$ cat config.mk
export PLATFORM = ihp-sg13g2
export DESIGN_NAME = alu_pattern_applier
export DESIGN_NICKNAME = d
export VERILOG_FILES = /design/src/rtl/alu_test_pkg.sv /design/src/rtl/alu_misr.sv /design/src/rtl/alu_pattern_applier.sv
export SDC_FILE = /design/constraint.sdc
export NUM_CORES = 1
export LEC_CHECK = 0
export BUFFER_PORTS_ARGS = -buffer_cell sg13g2_buf_2
export CELL_PAD_IN_SITES_DETAIL_PLACEMENT = 1
export CELL_PAD_IN_SITES_GLOBAL_PLACEMENT = 2
export CORE_ASPECT_RATIO = 0.5
export CORE_MARGIN = 20
export CORE_UTILIZATION = 43
export CTS_CLUSTER_SIZE = 8
export DETAILED_ROUTE_END_ITERATION = 8
export PLACE_DENSITY_LB_ADDON = 0.15
export SLEW_MARGIN = 0
export SYNTH_ARGS = -nofsm -noshare
export SYNTH_HDL_FRONTEND = slang
export SYNTH_HIERARCHICAL = 1
export SYNTH_SLANG_ARGS = --single-unit
$ cat constraint.sdc
create_clock -name clk -period 1.8 [get_ports clk]
set_clock_uncertainty 0.2 [all_clocks]
set_input_delay 0.09 -clock clk [delete_from_list [all_inputs] [get_ports clk]]
set_output_delay 0.09 -clock clk [all_outputs]
set_load 0.02 [all_outputs]
$ cat src/rtl/alu_test_pkg.sv
// alu_test_pkg: shared types for the alu pattern applier.
// Pattern record layout and run-sequencer states.
package alu_test_pkg;

    localparam int PI_W   = 5;
    localparam int PO_W   = 2;
    localparam int FCNT_W = 8;

    typedef struct packed {
        logic [PI_W-1:0] pi;
        logic [PO_W-1:0] xpct;
        logic [PO_W-1:0] mask;
    } pat_t;

    typedef enum logic [2:0] {
        ST_IDLE    = 3'd0,
        ST_APPLY   = 3'd1,
        ST_SETTLE  = 3'd2,
        ST_CAPTURE = 3'd3,
        ST_DONE    = 3'd4
    } state_t;

endpackage

$ cat src/rtl/alu_misr.sv
// alu_misr: serial-shift multiple-input signature register.
// Compacts the masked 2-bit alu response once per captured pattern.
module alu_misr
    import alu_test_pkg::*;
#(
    parameter int               SIG_W    = 8,
    parameter logic [SIG_W-1:0] SIG_POLY = 8'h1D
) (
    input  logic            clk,
    input  logic            rst_n,
    input  logic            en,
    input  logic            clr,
    input  logic [PO_W-1:0] din,
    output logic [SIG_W-1:0] sig
);

    logic [SIG_W-1:0] r_sig;
    logic [SIG_W-1:0] w_next;
    logic [SIG_W-1:0] w_fb;

    // Next signature: shift left, fold back the polynomial, inject data
    always_comb begin
        w_fb   = r_sig[SIG_W-1] ? SIG_POLY : '0;
        w_next = {r_sig[SIG_W-2:0], 1'b0}
               ^ w_fb
               ^ {{(SIG_W-PO_W){1'b0}}, din};
    end

    // Signature state: cleared per run, advanced on capture only
    always_ff @(posedge clk or negedge rst_n) begin
        if (!rst_n) begin
            r_sig <= '0;
        end else if (clr) begin
            r_sig <= '0;
        end else if (en) begin
            r_sig <= w_next;
        end
    end

    assign sig = r_sig;

endmodule

$ cat src/rtl/alu_pattern_applier.sv
// alu_pattern_applier: applies stored PI vectors to the 2-bit alu,
// strobes zout after a settle time, scores masked bits and builds a MISR.
module alu_pattern_applier
    import alu_test_pkg::*;
#(
    parameter int               DEPTH         = 8,
    parameter int               SETTLE_CYCLES = 4,
    parameter int               SIG_W         = 8,
    parameter logic [SIG_W-1:0] SIG_POLY      = 8'h1D
) (
    input  logic                     clk,
    input  logic                     rst_n,
    input  logic                     cfg_we,
    input  logic [$clog2(DEPTH)-1:0] cfg_addr,
    input  logic [PI_W-1:0]          cfg_pi,
    input  logic [PO_W-1:0]          cfg_xpct,
    input  logic [PO_W-1:0]          cfg_mask,
    input  logic [$clog2(DEPTH):0]   cfg_npat,
    input  logic                     start,
    output logic [1:0]               ain,
    output logic [1:0]               bin,
    output logic                     sel,
    input  logic [PO_W-1:0]          zout,
    output logic                     busy,
    output logic                     done,
    output logic                     pass,
    output logic [FCNT_W-1:0]        fail_count,
    output logic [$clog2(DEPTH)-1:0] first_fail,
    output logic [SIG_W-1:0]         signature
);

    localparam int AW = $clog2(DEPTH);
    localparam int NW = AW + 1;
    localparam int CW = (SETTLE_CYCLES > 1) ? $clog2(SETTLE_CYCLES) : 1;

    localparam logic [NW-1:0]     NPAT_MAX = NW'(DEPTH);
    localparam logic [CW-1:0]     CNT_LAST = CW'(SETTLE_CYCLES - 1);
    localparam logic [FCNT_W-1:0] FAIL_MAX = {FCNT_W{1'b1}};

    state_t            r_state;
    logic [AW-1:0]     r_idx;
    logic [NW-1:0]     r_npat;
    logic [CW-1:0]     r_cnt;
    pat_t              r_tab [DEPTH];
    logic [1:0]        r_ain;
    logic [1:0]        r_bin;
    logic              r_sel;
    logic [FCNT_W-1:0] r_fail;
    logic [AW-1:0]     r_ff;

    logic              w_idle_like;
    logic              w_start_ok;
    logic              w_busy;
    logic              w_done;
    logic              w_we_ok;
    logic [NW-1:0]     w_npat;
    logic              w_last;
    logic              w_settled;
    logic              w_capture;
    pat_t              w_cur;
    logic              w_match;
    logic [PO_W-1:0]   w_din;
    logic [SIG_W-1:0]  w_sig;

    assign w_idle_like = (r_state == ST_IDLE) || (r_state == ST_DONE);
    assign w_start_ok  = start && w_idle_like;
    assign w_busy      = (r_state == ST_APPLY)
                      || (r_state == ST_SETTLE)
                      || (r_state == ST_CAPTURE);
    assign w_done      = (r_state == ST_DONE);
    assign w_we_ok     = cfg_we && w_idle_like && !w_start_ok;
    assign w_npat      = (cfg_npat > NPAT_MAX) ? NPAT_MAX : cfg_npat;
    assign w_last      = ({1'b0, r_idx} == (r_npat - 1'b1));
    assign w_settled   = (r_cnt == CNT_LAST);
    assign w_capture   = (r_state == ST_CAPTURE);
    assign w_cur       = r_tab[r_idx];

    // An X/Z on a compared bit leaves w_match unknown, which the
    // scoring branch below treats as a mismatch.
    assign w_match = &(~w_cur.mask | ~(zout ^ w_cur.xpct));
    assign w_din   = zout & w_cur.mask;

    // Pattern table write port; frozen while a run is in flight
    always_ff @(posedge clk) begin
        if (w_we_ok) begin
            r_tab[cfg_addr] <= '{pi: cfg_pi, xpct: cfg_xpct, mask: cfg_mask};
        end
    end

    // Run sequencer: apply, settle, capture per pattern
    always_ff @(posedge clk or negedge rst_n) begin
        if (!rst_n) begin
            r_state <= ST_IDLE;
            r_idx   <= '0;
            r_npat  <= '0;
            r_cnt   <= '0;
        end else begin
            unique case (r_state)
                ST_IDLE, ST_DONE: begin
                    if (w_start_ok) begin
                        r_idx   <= '0;
                        r_npat  <= w_npat;
                        r_state <= (w_npat == '0) ? ST_DONE : ST_APPLY;
                    end
                end
                ST_APPLY: begin
                    r_cnt   <= '0;
                    r_state <= ST_SETTLE;
                end
                ST_SETTLE: begin
                    if (w_settled) begin
                        r_state <= ST_CAPTURE;
                    end else begin
                        r_cnt <= r_cnt + 1'b1;
                    end
                end
                ST_CAPTURE: begin
                    if (w_last) begin
                        r_state <= ST_DONE;
                    end else begin
                        r_idx   <= r_idx + 1'b1;
                        r_state <= ST_APPLY;
                    end
                end
                default: begin
                    r_state <= ST_IDLE;
                end
            endcase
        end
    end

    // Registered alu stimulus; holds between APPLY strobes
    always_ff @(posedge clk or negedge rst_n) begin
        if (!rst_n) begin
            r_ain <= '0;
            r_bin <= '0;
            r_sel <= 1'b0;
        end else if (r_state == ST_APPLY) begin
            {r_ain, r_bin, r_sel} <= w_cur.pi;
        end
    end

    // Per-run scoring: clear on start, count failing patterns on capture
    always_ff @(posedge clk or negedge rst_n) begin
        if (!rst_n) begin
            r_fail <= '0;
            r_ff   <= '0;
        end else if (w_start_ok) begin
            r_fail <= '0;
            r_ff   <= '0;
        end else if (w_capture) begin
            if (w_match) begin
                r_fail <= r_fail;
            end else begin
                if (r_fail != FAIL_MAX) begin
                    r_fail <= r_fail + 1'b1;
                end
                if (r_fail == '0) begin
                    r_ff <= r_idx;
                end
            end
        end
    end

    alu_misr #(
        .SIG_W    (SIG_W),
        .SIG_POLY (SIG_POLY)
    ) u_misr (
        .clk   (clk),
        .rst_n (rst_n),
        .en    (w_capture),
        .clr   (w_start_ok),
        .din   (w_din),
        .sig   (w_sig)
    );

    assign ain        = r_ain;
    assign bin        = r_bin;
    assign sel        = r_sel;
    assign busy       = w_busy;
    assign done       = w_done;
    assign pass       = w_done && (r_fail == '0);
    assign fail_count = r_fail;
    assign first_fail = r_ff;
    assign signature  = w_sig;

endmodule
# Word-level counts from Yosys, hierarchy flattened
# Memory sizes are Yosys's and may differ from the RTL's.
# Cells that the tools add are included.
# Widths: inputs -> output; s select.
# totals
register_bits,36
latch_bits,0
ram_bits,72
rom_bits,0
inputBits,22
out_inout_bits,27
wordCells,83
n_memories,1
# mem_list
name,words,width,rd,rd_ports_with_merged_regs,write_ports,line_no,text
r_tab,8,9,1,0,1,alu_pattern_applier.sv:44,pat_t r_tab [DEPTH];
# classes
n_addsub,4
mul,0
div,0
magnitude_cmp,1
eq_ne,12
shift,0
mux,24
n_bitwise,7
n_reduce_logical,24
# op_table
cell,n
$mux 8,6
$mux 3,10
$pmux 3 s4,1
$ne 2x2->1 const B,5
$reduce_bool 2->1,5
$reduce_and 3->1,3
$add 8x1->8 const B,1
$logic_not 8->1,1
$ne 8x8->1 const B,1
$reduce_and 2->1,4
$xor 8x2->8,1
$xor 8x8->8,1
$eq 3x2->1 const B,2
$pmux 3 s2,1
$mux 5,1
$eq 3x4->1,1
$gt 4x4->1 const B,1
$logic_and 1x1->1,4
$logic_not 4->1,1
$mux 4,1
$not 2->2,2
$pmux 2 s2,1
$sub 4x1->4 const B,1
$add 3x1->3 const B,1
13 further kinds,16

# Logic depth before layout (Yosys ltp)
# Gate-level depths: netlist (run 1).
# An unclocked memory read counts as a cell.
# logic_depth
ltp_word,8
mapped_depth,9

# Hierarchy
# The synthesis (run 1) kept the hierarchy.
# by_module_without_submodules
mod,n_inst,cells_per_inst,area_each_um2,seq_area_each_um2
alu_pattern_applier,1,403,9066.4,4898.9
alu_misr,1,34,660.4,391.9

# Worst setup path after synthesis (run 1)
# Ideal clock, no wire load.
# synth_path
kind,register -> register
start,register r_idx[0]
end,"register r_fail[6], in the netlist fail_count[6]"
setup_ns,0.138
t_arrival_ns,1.143
slack_ns,0.319
path_stages_with_launch,9
path_cell_list,dfrbpq_1 -> buf_16 -> mux2_1 -> mux4_1 -> xor2_1 -> a22oi_1 -> buf_4 -> or2_1 -> a221oi_1
# synth_between
elab_chain_len,7
word_cells_on_any_way,8
classes_between,1 x eq/ne; 4 x bitwise; 2 x reduce/logical; 1 x memory
# synth_lines
item,line_no,text
start: declaration,alu_pattern_applier.sv:41,logic [AW-1:0] r_idx;
start signal: assignment,alu_pattern_applier.sv:121,r_idx <= r_idx + 1'b1;
$mem_v2 8x9 *,--,
$xor 2x2->2,alu_pattern_applier.sv:80,assign w_match = &(~w_cur.mask | ~(zout ^ w_cur.xpct));
$not 2->2,alu_pattern_applier.sv:80,
$or 2x2->2 *,alu_pattern_applier.sv:80,
$reduce_and 2->1 *,alu_pattern_applier.sv:80,
$ne 2x2->1 (no line) *,--,
$reduce_and 3->1 (no line) *,--,
end signal: assignment,alu_pattern_applier.sv:153,r_fail <= r_fail;
end signal: assignment,alu_pattern_applier.sv:156,r_fail <= r_fail + 1'b1;
end: declaration,alu_pattern_applier.sv:48,logic [FCNT_W-1:0] r_fail;
# Mark *: on every way between the ends. The rest lies on a longest branch, timed or not.
# A chain may end at the register's enable or synchronous reset.

# Worst setup path after layout (run 1)
# layout_path
start,register r_idx[0]
end,"register r_fail[5], in the netlist fail_count[5]"
# The elaborated chain is that of the path after synthesis.

==> summary.md, run 1 <==
| Metric | Value |
|---|---|
| Number of nets still failing antenna checks after routing | 0 |
| Combined area of all synthesized cells | 9730 um^2 |
| Pin count of the biggest net entering global routing | 17 |
| Sequential share of the synthesized area | 54.4% |
| Root cell of the clock tree | buf_8 |
| Clock-pin slew of the registers on the worst-case setup and hold paths | 0.03 ns |
| Reg2Reg Depth | 8 |
| Area enclosed by the die boundary | 37000 um^2 |
| Layout Nets | 628 |
| Core footprint | 21700 um^2 |
| Maxcap violations | 0 |
| Reg-to-reg startpoint | r_idx[0] |
| Total congestion overflow | 0 |
| Stages on worst setup path | 8 |
| Maximum fanout encountered on the critical timing path | 8 |
| Worst path buffer plus inverter count | 2 |
| Tap cell count | 0 |
| Max-fanout violation count | 1 |
| Clk Latency, worst-skew pair | 0.30 ns |
| Run status | finished with violations |
| Critical path origin | r_idx[0] |
| Die X | 253 um |
| Crit path max-delay family | multiplexers |
| Via count | 3528 |
| Share of final-layout standard cells stronger than drive strength 1 | 14.1% |
| Delay of the slowest cell on the worst path | 0.24 ns |
| Worst IR drop on VDD | 0.0135 V |
| Most frequent standard cell in the layout excluding fill and tap cells | dfrbpq_1 |
| Final cycle utilization of the critical path | 94.7% |
| Flops & latches, synth | 108 |
| Number of rows created at floorplan | 27 |
| Worst Tran Pin Value | 0.247 ns |
| Leakage power | 648 nW |
| Top-Level Pins | 49 |
| Wirelength, routed | 17.3 mm |
| Synthesis warning total | 4 |
| Violations in the final reports | max-fanout violations |
| Max-slew violations | 0 |
| GRT Resource Usage Total | 6.36% |
| Power density of the placed cells | 767 nW/um^2 |
| Bufs on Longest Clock Path | 2 |
| Setup-failing EPs final | 0 |
| IO buf count | 48 |
| Cell count after synthesis | 437 |
| Final HPWL from detailed placement | 13.1 mm |
| Setup slack of the most critical reg-to-reg path | 0.1 ns |
| Kind of end point of the critical path | flip-flop |
| Routability-driven placement congestion ratio | 0.504 |
| DP Worst Slack | 0.101 ns |
| Number of buffers created by CTS | 17 |
| Antenna violations before repair | 0 |
| Most frequent cell on the critical path | buf_8 |
| Unrepaired setup endpoints after global routing | no |
| Setup slack of the critical path after layout | 0.0952 ns |
| Cell type with the highest aggregate area in the netlist | dfrbpq_1 |
| Achievable clock frequency | 0.587 GHz |
| Number of inserted diodes | 0 |
| Dominant synthesized flop cell | dfrbpq_1 |
| Initial DRC Count | 126 |
| Number of DRC violations after detailed routing | 0 |
| Commonest cells after routing, fill and taps aside | dfrbpq_1, mux2_1, tiehi |
| Post-detailed-route via-to-cell ratio | 5.80 |
| Hold Path Class | in2async |
| Share of Yosys cell area claimed by the top area cell type | 54.4% |
| Top cells by area in the synthesized netlist | dfrbpq_1, mux2_1, mux4_1, a21oi_1, o21ai_1 |
| Synthesis-to-layout area growth | 20.3% |
| Cell with the largest stage delay on the worst path | dfrbpq_1 |
| First-pass DRT Iterations | 4 |
| Worst setup endpoint | fail_count[5] |
| Via count of the first global-routing pass | 4052 |
| Min cycle time layout | 1.70 ns |
| Final setup TNS | 0 ns |
| Data arrival time of the worst path | 1.66 ns |
| Clk sinks | 108 |
| Wire per inst | 28.5 um |
| Cells along the critical path | buf_8, mux2_1, mux4_1, xor2_1, a22oi_1, buf_8, or2_1, a221oi_1 |
| Startpoint type of the worst setup path | flip-flop |
| Worst setup path class | reg2reg |
| Effective utilization at floorplan | 44.9% |
| Clock H-tree levels | 4 |
| Final hold vios | 0 |
| Die H | 146 um |
| Mean cell area of the mapped netlist | 22.3 um^2 |
| Global-route wire length before repair | 27.1 mm |
| Slew margin rel. | 90.1% |
| CTS tree | done |
| Crit path required time | 1.75 ns |
| Number of library cell types mapped by synthesis | 36 |
| Capture point of the worst reg-to-reg path | fail_count[5] |
## flip-flops by register name (all words and copies together) (netlist names)
signal      flops
ain             2
bin             2
fail_count      8
first_fail      3
r_cnt           2
r_idx           3
r_npat          4
r_state         3
r_tab          72
sel             1
u_misr/sig      8
## worst min path at each step
stage | cells after the start | to | slack [ns] | start
after floorplan | 1 | fail_count[6] | -0.02 | start
after global placement | 3 | r_npat[2] | 0.08 | cfg_npat[2]
after detailed placement | 2 | fail_count[6] | 0.08 | start
after CTS | 2 | u_misr/sig[3] | 0.009 | rst_n
after global routing | 2 | u_misr/sig[7] | 0.02 | rst_n
final | 2 | u_misr/sig[3] | 0.01 | rst_n
## kinds of logic after synthesis
kind of cell           after synthesis  share of synthesized area (%)
buffers and inverters               51                           5.71
AO/OA/AOI/OAI                       63                           6.17
XOR/XNOR                            10                           1.49
multiplexers                       101                           22.1
AND/OR/NAND/NOR                    103                           10.0
flip-flops                         108                           54.4
other                                1                         0.0746
## area by class of cell
class / instances / area [um^2]
Clock buffer: 17 / 749
Clock inverter: 4 / 21.8
Fill cell: 1329 / 9950
Inverter: 17 / 107
Multi-Input combinational cell: 277 / 3870
Sequential cell: 108 / 5290
Tie cell: 72 / 523
Timing Repair Buffer: 113 / 1140
## where the power goes
| part | switching [mW] | total [mW] | internal [mW] |
|---|---|---|---|
| registers | 0.416 | 5.03 | 4.62 |
| clock network | 0.689 | 2.03 | 1.34 |
| logic | 0.821 | 1.92 | 1.10 |
| total | 1.93 | 8.98 | 7.05 |
## synth_stat cells, types with 2 or more instances
cell and number:
a21o_1 2, a21oi_1 33, a221oi_1 3, a22oi_1 3
and2_1 13, and3_1 2, buf_1 12, buf_2 8
buf_4 7, buf_8 6, dfrbpq_1 108, inv_1 15
mux2_1 85, mux4_1 16, nand2_1 15, nand2b_1 9
nand3_1 12, nand4_1 3, nor2_1 19, nor2_2 3
nor2b_1 3, nor3_2 4, nor4_1 5, o21ai_1 22
or2_1 3, or3_1 8, xnor2_1 8, xor2_1 2
## per-layer routing
layer   up-vias  global-route usage, %  routed length [um]
Metal5        -                      0                  14
Metal3       15                   11.0                8270
Metal1     1916                      -                   -
Metal4        2                      0                 123
Metal2     1595                   14.8                8900
## repair_timing
action                                 in CTS  in global routing
resized for setup                           0                  0
hold buffers                               20                  0
setup endpoints to repair                   0                  0
setup buffers                               0                  0
endpoints found under the hold margin      84                  0
## per-stage QoR
stage,instances,cell area (um^2),hold slack (ns),total power [mW],util [%]
global placement,567,10600,0.0756,6.94,49.0
floorplan,508,10200,-0.0243,6.49,-
global route,608,11700,0.0173,9.39,54.0
finish,608,11700,0.0147,8.98,54.0
detailed placement,567,10600,0.0800,6.99,49.0
CTS,608,11700,0.00920,9.06,54.0
No activity file was read; power rests on OpenSTA's default activity.
==> inputs of run 2 (changes only) <==
GPL_ROUTABILITY_DRIVEN = 0   (was default)
PLACE_DENSITY = 0.86   (was default)
PLACE_DENSITY_LB_ADDON = default   (was 0.15)
==> run 2 against run 1 <==
The flow still finishes with violations (max-fanout violations). Global-route usage about the same. Register-to-register slack gained 0.02 ns. First-iteration DRC count decreased by 11%. Via count is 1.3% higher. Critical path depth is 2 lower. Sequential cell count stayed put. Critical path type unchanged.
==> summary.md, run 2 (synthesis results as in run 1) <==
| Metric | Value |
|---|---|
| Setup slack of the most critical reg-to-reg path | 0.12 ns |
| Share of final-layout standard cells stronger than drive strength 1 | 14.0% |
| Setup slack of the critical path after layout | 0.118 ns |
| Reg2Reg Depth | 6 |
| Critical path origin | r_idx[2] |
| Stages on worst setup path | 6 |
| Combined area of the multi-input logic cells | 3870 um^2 |
| Hold Path Class | in2reg |
| Unrepaired setup endpoints after global routing | no |
| Post-detailed-route via-to-cell ratio | 5.83 |
| Kind of end point of the critical path | flip-flop |
| Number of fill cells in the layout | 1338 |
| Most frequent standard cell in the layout excluding fill and tap cells | dfrbpq_1 |
| Bufs on Longest Clock Path | 2 |
| Most frequent cell on the critical path | a21oi_1 |
| Wire per inst | 28.2 um |
| Clock-pin slew of the registers on the worst-case setup and hold paths | 0.03 ns |
| Delay of the slowest cell on the worst path | 0.30 ns |
| Total Power Consumption | 9.00 mW |
| Commonest cells after routing, fill and taps aside | dfrbpq_1, mux2_1, tiehi |
| Die X | 253 um |
| Worst setup path class | reg2reg |
| Startpoint type of the worst setup path | flip-flop |
| Top-Level Pins | 49 |
| Maximum fanout encountered on the critical timing path | 7 |
| Cell Count Post-Placement | 571 |
| Detailed-routing wirelength on Metal2 | 9.35 mm |
| Clk Latency, worst-skew pair | 0.30 ns |
| Worst path buffer plus inverter count | 2 |
| Wirelength, routed | 17.3 mm |
| Crit path required time | 1.76 ns |
| Register with the highest flop count | r_tab |
| Worst Tran Pin Value | 0.375 ns |
| Final HPWL from detailed placement | 13.1 mm |
| Via count | 3573 |
| Total congestion overflow | 0 |
| Clock H-tree levels | 4 |
| Pin count of the biggest net entering global routing | 17 |
| Number of buffers created by CTS | 17 |
| Metal4 Wirelength | 35 um |
| DP Worst Slack | 0.0711 ns |
| Area enclosed by the die boundary | 37000 um^2 |
| Sequential cell area in the final layout | 5290 um^2 |
| Crit path max-delay family | buffers and inverters |
| Min cycle time layout | 1.68 ns |
| Via count of the first global-routing pass | 4036 |
| Initial DRC Count | 112 |
| Global-route wire length before repair | 27.5 mm |
| Data arrival time of the worst path | 1.64 ns |
| Final cycle utilization of the critical path | 93.4% |
| GRT Resource Usage Total | 6.35% |
| Cells along the critical path | buf_2, buf_1, mux4_1, and2_1, a21oi_1, a21oi_1 |
| Number of inserted diodes | 0 |
| Layout Utilization | 54.2% |
| Worst IR drop on VDD | 0.00763 V |
| Violations in the final reports | max-fanout violations |
| Maxcap violations | 0 |
| Setup-failing EPs final | 0 |
| Flip-flop count of the largest register after layout | 72 |
| Tap cell count | 0 |
| Slew margin rel. | 85.1% |
| Final setup TNS | 0 ns |
| Power density of the placed cells | 766 nW/um^2 |
| Leakage power | 644 nW |
| Root cell of the clock tree | buf_8 |
| IO buf count | 48 |
| Layout Nets | 633 |
| Achievable clock frequency | 0.595 GHz |
| Number of rows created at floorplan | 27 |
| Synthesis-to-layout area growth | 20.7% |
| CTS tree | done |
| Max-fanout violation count | 1 |
| Clk sinks | 108 |
| Reg-to-reg startpoint | r_idx[2] |
| Max-slew violations | 0 |
| First-pass DRT Iterations | 4 |
| Worst setup endpoint | sel |
| Capture point of the worst reg-to-reg path | sel |
| Metal3 layer wire length in the routed design | 7.90 mm |
| Cell with the largest stage delay on the worst path | buf_1 |
| Die H | 146 um |
| Antenna violations before repair | 0 |
| Post-layout instance count excluding filler cells | 613 |
| Run status | finished with violations |
| Number of DRC violations after detailed routing | 0 |
| Final hold vios | 0 |
| Effective utilization at floorplan | 44.9% |
| Core footprint | 21700 um^2 |
| Number of nets still failing antenna checks after routing | 0 |
-- run 2: worst min-delay path by stage --
stage,from,endpoint,depth (start not counted)
after floorplan,start,fail_count[6],1
after global placement,start,fail_count[6],2
after detailed placement,start,fail_count[6],2
after CTS,cfg_addr[1],r_tab[3][3],4
after global routing,cfg_addr[1],r_tab[4][5],4
final,cfg_addr[1],r_tab[3][3],4
-- run 2: area by class of cell --
| type | count | share of cell area [%] |
|---|---|---|
| Multi-Input combinational cell | 277 | 33.0 |
| Tie cell | 72 | 4.45 |
| Clock inverter | 4 | 0.185 |
| Sequential cell | 108 | 45.1 |
| Timing Repair Buffer | 118 | 10.0 |
| Inverter | 17 | 0.912 |
| Clock buffer | 17 | 6.38 |
-- run 2: power breakdown --
group          switching [mW]  internal (mW)  total, mW
sequential              0.402           4.62       5.02
combinational           0.845           1.11       1.95
clock                   0.688           1.34       2.03
total                    1.94           7.06       9.00
-- run 2: metrics by stage --
| stage | hold WS [ns] | instance area [um^2] |
|---|---|---|
| final | 0.0186 | 11700 |
| after global routing | 0.0267 | 11700 |
| after CTS | 0.00635 | 11700 |
| after detailed placement | 0.0771 | 10600 |
| after global placement | 0.0775 | 10600 |
| after floorplan | -0.0243 | 10200 |
-- run 2: layer usage --
metal | up-vias | GRT usage, % | share of wire [%]
Metal1 | 1929 | - | -
Metal2 | 1625 | 15.5 | 54
Metal3 | 19 | 10.5 | 46
Metal4 | 0 | 0 | 0.20
Metal5 | - | 0 | 0
-- run 2: repair_timing --
action,CTS,global route
hold buffers,19,0
setup endpoints to repair,0,2
gates resized for setup,0,1
setup buffers,0,2
hold endpoints to repair,95,0
-- run 2: worst reg2reg max path, stage delays in order (launching register included) --
cell	delay, ns
dfrbpq_1	0.29
buf_2	0.23
buf_1	0.30
mux4_1	0.30
and2_1	0.08
a21oi_1	0.07
a21oi_1	0.07
==> inputs of run 3 (changes only) <==
ABC_AREA = 1   (was default)
CORE_UTILIZATION = 39   (was 43)
TNS_END_PERCENT = 30   (was default)
==> run 3 against run 2 <==
The run still ends with max-fanout violations unresolved. Sequential cell count unchanged. Final cell count up 34%. Worst hold slack better by 0.068 ns. Area after synthesis up 1.9%. Cell area up 2.7%. Worst setup slack better by 0.023 ns. Fmax up 1.4%. Core utilization down 5.4 points. Clock power about the same. Synthesized cell count up 45%.
==> summary.md, run 3 <==
| Metric | Value |
|---|---|
| Clock-pin slew of the registers on the worst-case setup and hold paths | 0.03 ns |
| Synthesis warning total | 4 |
| Capture point of the worst reg-to-reg path | r_tab[0][2] |
| Commonest cells after routing, fill and taps aside | nand2_1, dfrbpq_1, o21ai_1 |
| Root cell of the clock tree | buf_8 |
| Cell count after synthesis | 634 |
| Number of DRC violations after detailed routing | 0 |
| Worst Tran Pin Value | 0.305 ns |
| Via count of the first global-routing pass | 4932 |
| Via count | 4593 |
| Core footprint | 24700 um^2 |
| Number of library cell types mapped by synthesis | 31 |
| Number of rows created at floorplan | 29 |
| Flops & latches, synth | 108 |
| Post-layout instance count excluding filler cells | 820 |
| Final setup TNS | 0 ns |
| Hold Path Class | reg2reg |
| Kind of end point of the critical path | flip-flop |
| Dominant synthesized flop cell | dfrbpq_1 |
| GRT Resource Usage Total | 6.74% |
| Worst min-delay path startpoint | r_tab[2][7] |
| Share of Yosys cell area claimed by the top area cell type | 53.4% |
| First-pass DRT Iterations | 4 |
| Data arrival time of the worst path | 1.63 ns |
| Final hold vios | 0 |
| Layout Nets | 840 |
| Number of inserted diodes | 0 |
| Combined area of all synthesized cells | 9910 um^2 |
| Total congestion overflow | 0 |
| Max-slew violations | 0 |
| Violations in the final reports | max-fanout violations |
| Min cycle time layout | 1.66 ns |
| Wire per inst | 24.7 um |
| Global-route wire length before repair | 32.1 mm |
| Sequential share of the synthesized area | 53.4% |
| Post-detailed-route via-to-cell ratio | 5.60 |
| Register with the highest flop count | r_tab |
| Cell Count Post-Placement | 774 |
| Initial DRC Count | 141 |
| Setup slack of the most critical reg-to-reg path | 0.14 ns |
| Antenna violations before repair | 0 |
| Worst setup path class | reg2reg |
| DP Worst Slack | -0.00960 ns |
| Tap cell count | 0 |
| Most frequent cell after synthesis | nand2_1 |
| Mean cell area of the mapped netlist | 15.6 um^2 |
| Endpoint, Worst Hold | r_tab[2][7] |
| Effective utilization at floorplan | 40.2% |
| Slew margin rel. | 87.9% |
| Worst IR drop on VDD | 0.0111 V |
| Reg2Reg Depth | 8 |
| Die H | 153 um |
| Maximum fanout encountered on the critical timing path | 4 |
| Synthesis-to-layout area growth | 21.7% |
| Number of buffers created by CTS | 17 |
| Crit path required time | 1.77 ns |
| Wirelength, routed | 20.2 mm |
| Final HPWL from detailed placement | 15.3 mm |
| Setup slack of the critical path after layout | 0.141 ns |
| Reg-to-reg startpoint | r_state[1] |
| Clk Latency, worst-skew pair | 0.30 ns |
| Bufs on Longest Clock Path | 2 |
| Area enclosed by the die boundary | 40500 um^2 |
| Die X | 265 um |
| Top cells by area in the synthesized netlist | dfrbpq_1, nand2_1, o21ai_1, nand3_1, inv_1 |
| Top-Level Pins | 49 |
| Number of nets still failing antenna checks after routing | 0 |
| Most common library cells after synthesis | nand2_1, dfrbpq_1, o21ai_1, inv_1, nand3_1 |
| Flip-flop count of the largest register after layout | 72 |
| Setup-failing EPs final | 0 |
| Total Power Consumption | 9.09 mW |
| Maxcap violations | 0 |
| Achievable clock frequency | 0.603 GHz |
| IO buf count | 48 |
| Run status | finished with violations |
| Power density of the placed cells | 753 nW/um^2 |
| Leakage power | 781 nW |
| Unrepaired setup endpoints after global routing | no |
| Max-fanout violation count | 1 |
| Final cycle utilization of the critical path | 92.2% |
| Most frequent standard cell in the layout excluding fill and tap cells | nand2_1 |
| Startpoint type of the worst setup path | flip-flop |
| Cell type with the highest aggregate area in the netlist | dfrbpq_1 |
| CTS tree | done |
| Share of final-layout standard cells stronger than drive strength 1 | 13.3% |
| Clk sinks | 108 |
| Hold Path Cell Cnt | 2 |
| Pin count of the biggest net entering global routing | 17 |
| Clock H-tree levels | 4 |
-- run 3: cell families (layout without fill, tap and decap cells) --
family                    after synthesis  in the layout  synth area share, %
DFF                                   108            108                 53.4
muxes                                   6              6                 1.10
xor gates and xnor gates               10             10                 1.46
and+or+nand+nor                       279            279                 22.7
other                                   1             72               0.0732
AOI/OAI and AO/OA                     137            137                 13.1
buffers and inverters                  93            208                 8.18
-- run 3: where the power goes --
part	internal, mW	total (mW)	switching [mW]
logic	0.859	2.11	1.25
clock network	1.34	2.03	0.694
registers	4.59	4.95	0.355
total	6.79	9.09	2.30
-- run 3: metal layers --
layer	vias up	GRT usage, %	wire (um)
Metal1	2449	-	-
Metal4	0	0	111
Metal3	28	11.1	9180
Metal5	-	0	0
Metal2	2116	16.4	10900
-- run 3: metrics by stage --
step	hold slack, ns	instance area [um^2]	util (%)
6_report	0.0863	12100	48.9
5_1_grt	0.0985	12100	48.9
4_1_cts	0.0893	12000	48.7
3_5_place_dp	0.0759	10900	44.0
3_3_place_gp	0.0653	10900	44.0
2_1_floorplan	-0.0130	10400	-
-- run 3: what timing repair did --
action / 4_1_cts / 5_1_grt
endpoints found under the setup margin: 1 / 27
pin swaps: 0 / 1
hold buffers: 23 / 0
gates resized for setup: 0 / 7
setup buffers: 1 / 1
endpoints found under the hold margin: 86 / 0
-- run 3: critical path: stages (launching register included) --
cell	delay, ns
dfrbpq_1	0.19
nor2_1	0.13
inv_2	0.08
nor2_1	0.10
nand2_1	0.11
nor2_2	0.13
nand2_2	0.09
dlygate4sd3_1	0.42
o21ai_1	0.09
-- run 3: layout make-up --
cell class	instances	area (um^2)
Clock buffer	17	749
Clock inverter	4	21.8
Fill cell	1711	12600
Inverter	62	359
Multi-Input combinational cell	432	3820
Sequential cell	108	5290
Tie cell	72	523
Timing Repair Buffer	125	1300
-- run 3: worst max-delay path by stage --
stage / startpoint / end / slack, ns / cells past startpoint
finish: r_state[1] / r_tab[0][2] / 0.14 / 8
global route: r_idx[0] / first_fail[1] / 0.008 / 13
CTS: r_state[1] / r_tab[0][2] / 0.03 / 8
detailed placement: r_idx[0] / fail_count[3] / -0.01 / 12
global placement: r_idx[0] / fail_count[6] / 0.08 / 12
floorplan: fail_count[0] / fail_count[0] / 0.35 / 13
